===== config.mk =====
export PLATFORM = ihp-sg13g2
export DESIGN_NAME = trig_event_capture
export DESIGN_NICKNAME = d
export VERILOG_FILES = /design/src/rtl/trig_event_capture.sv
export SDC_FILE = /design/constraint.sdc
export NUM_CORES = 1
export LEC_CHECK = 0
export BUFFER_PORTS_ARGS = -buffer_cell sg13g2_buf_1
export CORE_AREA = 30 30 93 96
export DETAILED_ROUTE_END_ITERATION = 10
export DIE_AREA = 0 0 123 126
export GPL_ROUTABILITY_DRIVEN = 0
export HOLD_SLACK_MARGIN = 0.15
export PLACE_DENSITY = 0.79
export SLEW_MARGIN = 20
export SYNTH_ARGS = -nofsm -noshare
export SYNTH_HDL_FRONTEND = slang
export SYNTH_SLANG_ARGS = --single-unit

===== constraint.sdc =====
create_clock -name clk -period 2.32 [get_ports clk]
set_input_delay 0.348 -clock clk [delete_from_list [all_inputs] [get_ports clk]]
set_output_delay 0.348 -clock clk [all_outputs]
set_load 0.05 [all_outputs]

===== src/rtl/trig_event_capture.sv =====
// Turns each rising qualified trigger into one {count, gap} record in a single-entry valid/ready slot.
// Build option: define TRIG_EVT_GAP_EN to include the inter-event gap timer (otherwise evt_gap is 0).
module trig_event_capture #(
  parameter int CNT_W = 8,
  parameter int GAP_W = 16
) (
  input  logic             clk,
  input  logic             rst_n,
  input  logic             trigger,
  input  logic             clear,
  output logic             evt_valid,
  input  logic             evt_ready,
  output logic [CNT_W-1:0] evt_count,
  output logic [GAP_W-1:0] evt_gap,
  output logic             overflow,
  output logic             armed
);

  localparam logic [0:0] ST_ARMED = 1'b0;
  localparam logic [0:0] ST_FIRED = 1'b1;

  logic             trig_q;
  logic [0:0]       state_q, state_d;
  logic [CNT_W-1:0] cnt_q, cnt_d;
  logic             evt_valid_q, evt_valid_d;
  logic [CNT_W-1:0] evt_count_q, evt_count_d;
  logic             overflow_q, overflow_d;
  logic             edge_det;
  logic             load;

  // Registered trigger gives the one-cycle detection latency and isolates the input.
  assign edge_det = (state_q == ST_ARMED) && trig_q;
  assign load     = edge_det && !clear && (!evt_valid_q || evt_ready);

  always_comb begin
    state_d = state_q;
    case (state_q)
      ST_ARMED: if (trig_q)  state_d = ST_FIRED;
      default:  if (!trig_q) state_d = ST_ARMED;
    endcase
  end

  always_comb begin
    cnt_d       = cnt_q;
    evt_valid_d = evt_valid_q;
    evt_count_d = evt_count_q;
    overflow_d  = overflow_q;
    if (clear) begin
      cnt_d       = '0;
      evt_valid_d = 1'b0;
      overflow_d  = 1'b0;
    end else begin
      if (edge_det) cnt_d = cnt_q + 1'b1;
      if (evt_valid_q && evt_ready) evt_valid_d = 1'b0;
      if (load) begin
        evt_valid_d = 1'b1;
        evt_count_d = cnt_q + 1'b1;
      end
      // Dropped records still advance cnt, so the count gap exposes the loss.
      if (edge_det && evt_valid_q && !evt_ready) overflow_d = 1'b1;
    end
  end

  always_ff @(posedge clk or negedge rst_n) begin
    if (!rst_n) begin
      trig_q      <= 1'b0;
      state_q     <= ST_ARMED;
      cnt_q       <= '0;
      evt_valid_q <= 1'b0;
      evt_count_q <= '0;
      overflow_q  <= 1'b0;
    end else begin
      trig_q      <= trigger;
      state_q     <= state_d;
      cnt_q       <= cnt_d;
      evt_valid_q <= evt_valid_d;
      evt_count_q <= evt_count_d;
      overflow_q  <= overflow_d;
    end
  end

`ifdef TRIG_EVT_GAP_EN
  logic [GAP_W-1:0] gap_cnt_q, gap_cnt_d;
  logic [GAP_W-1:0] evt_gap_q, evt_gap_d;

  // All-ones doubles as "no previous event" and "saturated".
  always_comb begin
    gap_cnt_d = gap_cnt_q;
    evt_gap_d = evt_gap_q;
    if (clear) begin
      gap_cnt_d = '1;
    end else if (edge_det) begin
      gap_cnt_d = GAP_W'(1);
    end else if (gap_cnt_q != '1) begin
      gap_cnt_d = gap_cnt_q + 1'b1;
    end
    if (load) evt_gap_d = gap_cnt_q;
  end

  always_ff @(posedge clk or negedge rst_n) begin
    if (!rst_n) begin
      gap_cnt_q <= '1;
      evt_gap_q <= '0;
    end else begin
      gap_cnt_q <= gap_cnt_d;
      evt_gap_q <= evt_gap_d;
    end
  end

  assign evt_gap = evt_gap_q;
`else
  assign evt_gap = '0;
`endif

  assign evt_valid = evt_valid_q;
  assign evt_count = evt_count_q;
  assign overflow  = overflow_q;
  assign armed     = (state_q == ST_ARMED);

endmodule


Yosys cells after proc, flatten, opt, wreduce, memory -nomap -nowiden --
Index checks and enable logic that the tools add are counted.
Operators by class: $add $sub $neg 1, muxes and demuxes 8, bitwise gates (word level) 2, reductions and logical operators 14
Operators by type and width (count):
- $mux W8 | 2
- $add A8 B1 Y8 const B | 1
- $logic_and A1 B1 Y1 | 6
- $mux W1 | 6
- $reduce_bool A2 Y1 | 2
- $logic_not A1 Y1 | 3
- $reduce_bool A3 Y1 | 1
- $not A1 Y1 | 2
- $reduce_and A2 Y1 | 1
- $logic_or A1 B1 Y1 | 1
Storage, ports and cells: flip-flop bits (word level) 20, input port bits 5, output and inout port bits 27, logic and storage cells 31

Depth between registers and ports, before layout --
depth in word-level cells 6, depth in mapped cells 5, mapped depth without buffers 4

Worst setup path before layout --
Ideal clock, no wire load.
path kind reg-to-reg, start point register evt_valid_q (netlist: evt_valid), end point register evt_count_q[1] (netlist: evt_count[1]), library setup time 0.124 ns, data arrival time 0.815 ns, required time 2.196 ns, setup slack 1.381 ns, cell stages (with the launch flop) 6, buffers on the path 1, period minus slack after synthesis 0.939 ns, path through dfrbpq_1 > nor2b_1 > nor3_2 > buf_8 > nor2_1 > a21oi_1
Between the ends: cells in the longest elaborated chain, start to end 4
Ends and longest elaborated chain:
- from (decl) | line 25 | logic evt_valid_q, evt_valid_d;
- from (signal assigned) | line 76 | evt_valid_q <= evt_valid_d;
- $logic_not A1 Y1 | line 33 | assign load = edge_det && !clear && (!evt_valid_q || evt_ready);
- $logic_or A1 B1 Y1 | line 33
- $logic_and A1 B1 Y1 | line 33
- $reduce_and A2 Y1 (no line)
- to (signal assigned) | line 77 | evt_count_q <= evt_count_d;
- to (decl) | line 26 | logic [CNT_W-1:0] evt_count_q, evt_count_d;
Every way passes these cells. A chain may end at the register's enable or synchronous reset.

Worst setup path in the final report --
start point register state_q, end point register evt_count_q[3] (netlist: evt_count[3])
Between the ends: cells in the longest elaborated chain, start to end 5
Ends and longest elaborated chain:
- from (decl) | line 23 | logic [0:0] state_q, state_d;
- from (signal assigned) | line 74 | state_q <= state_d;
- $not A1 Y1
- $logic_and A1 B1 Y1 | line 32 | assign edge_det = (state_q == ST_ARMED) && trig_q;
- $logic_and A1 B1 Y1 (2 in a row) | line 33
- $reduce_and A2 Y1 (no line)
Every way passes these cells.

==> results.cfg <==
[global_route]
grt_use_total_pct = 2.86
grt_max_degree = 9
antenna_found_initial = 0
grt_pass1_vias = 667
grt_overflow = 0
grt_pass1_wl_um = 4540

[die]
io_pins = 32
die_area_um2 = 15500
fp-row-count = 17
start_util_pct = 44.4
core_area_um2 = 4010
die_h_um = 126
taps = 0
die_w_um = 123

[pwr]
clkPwrFrac_pct = 15.0
comb_power_share_pct = 16.1
p_sw_mw = 0.175
ir_worst_vdd_uv = 1720
power_frac_seq_pct = 68.9
power.leakage_nw = 140
cellPowerDensity_nw_per_um2 = 387
p_total_mw = 0.736
switching_share_pct = 23.8
internal_power_mw = 0.561

[setup_path]
cp-end-kind = flop
r2r.worst_path.cells = 5
criticalPathCategory = flop to flop
timing.rr.end = evt_count[3]
critPathMaxFanout = 8
required_ns = 2.39
r2r_start = state_q
arrival_ns = 1.06
regToRegSetupSlack_ns = 1.33
cp-start-kind = flop

[clock_tree]
cts_resized = 0
h-tree-depth = 2
clockRootBuffer = buf_2
cts_tree = built
cts_buffers = 5
cts_setup_buffers = 0
clockBufferDepth = 2
clk_pin_slew_ns = 0.05
cts.hold.buffers_added = 0
clk_latency_ns = 0.19
cts.sinks = 20

[worst_hold_path]
hold_start = trig_q
hold_class = flop to flop
holdPathStages = 0
hold_end = state_q

[placement]
place.port_buffers = 15
place_ws_ns = 1.20
hpwl_um = 2450

[timing]
rsz0062_at_grt = no
worstMarginPinSlew_ns = 0.230
skew_ns = 0.00305
final-hold-violation-count = 0
fin_ws_ns = 1.33
clock.fmax_ghz = 1.01
maxSlewViolCount = 0
finalSetupViolCount = 0
drv_fanout = 0
slew-limit-headroom_pct = 90.8
setup-tns-final_ns = 0
min_period_ns = 0.994
whs_ns = 0.232
final_min_period_over_clock_period_pct = 42.8

[yosys]
avgSynthCellArea_um2 = 17.5
synthTopCellsByArea = dfrbpq_1 55%, nor2_1 8.6%, xor2_1 7.3%
yosys_most_used_dff = dfrbpq_1
yosys.area.top_type_share_pct = 55.0
yosysTopAreaCell = dfrbpq_1
post_synth_num_cell_types = 19
synth-seq-cells = 20
yosys_warnings = 1
synth_area_um2 = 1780
synth_cells = 102
ys_top_cells_by_count = 21 x nor2_1, 20 x dfrbpq_1, 17 x buf_1, 9 x xor2_1, 8 x a21oi_1
synth.most_common_cell = nor2_1
ys_seq_area_share_pct = 55.0

[drt]
drc = 0
vias_per_cell = 5.07
num_vias = 618
routedWlPerCell_um = 24.2
detail_route.wirelength_um = 2950
ant_nets = 0
drtIter0Drc = 28
dr.pass1.iters = 2

[outcome]
status = finished, final reports clean

[cells_and_area]
drive_gt1_share_pct = 6.56
seq_area_um2 = 980
multiInputGateArea_um2 = 613
nFillCells = 225
area_growth_pct = 6.82
nets = 129
diodes = 0

[job]
maxCapViolCount = 0
## sequential cells by signal, summed over array words and instances (netlist names)
signal and count:
cnt_q 8, evt_count 8, evt_valid 1, overflow 1, state_q 1, trig_q 1
## worst max-delay path by stage
| stage | startpoint | endpoint | slack, ns | depth (start not counted) |
|---|---|---|---|---|
| after floorplan | evt_valid | evt_count[1] | 1.38 | 5 |
| after global placement | evt_ready | evt_count[6] | 1.24 | 6 |
| after detailed placement | evt_ready | evt_count[3] | 1.20 | 6 |
| after CTS | state_q | armed | 1.32 | 2 |
| after global routing | state_q | evt_count[3] | 1.21 | 5 |
| final | state_q | evt_count[3] | 1.33 | 5 |
## kinds of logic (layout without fill, tap and decap cells)
kind of cell / Yosys count / in the layout / synth area share [%]
buf+inv: 21 / 26 / 10.2
xor+xnor: 15 / 15 / 12.2
simple gates: 36 / 36 / 17.1
mux: 1 / 1 / 1.02
other cells: 1 / 16 / 0.407
compound gates: 8 / 8 / 4.07
flops: 20 / 20 / 55.0
## power by group through the flow
stage / combinational, mW / clock (mW) / sequential [mW]
after global placement: 0.117 / 0 / 0.513
after global routing: 0.128 / 0.129 / 0.509
final: 0.118 / 0.111 / 0.507
after detailed placement: 0.119 / 0 / 0.514
after floorplan: 0.0538 / 0 / 0.556
after CTS: 0.119 / 0.113 / 0.507
## worst max-delay path, stage by stage, from the launching register on
cell and delay (ns):
dfrbpq_1 0.20, nand2b_2 0.14, nor3_2 0.20, buf_1 0.20
nor2_1 0.06, a21oi_1 0.07
## cells in the final DEF, fill, tap and decap left out, types with 2 or more instances in the layout
| cell | netlist | routed |
|---|---|---|
| a21oi_1 | 8 | 8 |
| buf_1 | 17 | 19 |
| buf_2 | 0 | 5 |
| dfrbpq_1 | 20 | 20 |
| inv_1 | 2 | 2 |
| nand2_1 | 4 | 4 |
| nand3_1 | 4 | 4 |
| nor2_1 | 21 | 21 |
| tielo | 1 | 16 |
| xnor2_1 | 6 | 6 |
| xor2_1 | 9 | 9 |
## routing by layer
layer,vias to the layer above,track usage (%),routed length [um]
Metal5,-,0,0
Metal4,0,0,22
Metal1,347,-,-
Metal3,2,5.13,1460
Metal2,269,6.45,1470
## area by class of cell
class | instances | area share, %
flip-flops and latches | 20 | 51.5
multi-input cells | 60 | 32.2
repair buffers | 19 | 7.24
tie cells | 16 | 6.10
clock buffers | 5 | 2.38
inverters | 2 | 0.572
## metrics by stage
stage | instance area (um2) | cells | utilization [%]
global route | 1900 | 122 | 47.5
detailed placement | 1860 | 117 | 46.3
finish | 1900 | 122 | 47.5
global placement | 1860 | 117 | 46.3
CTS | 1900 | 122 | 47.5
floorplan | 1890 | 117 | -
Power figures use the tool's default switching activity.
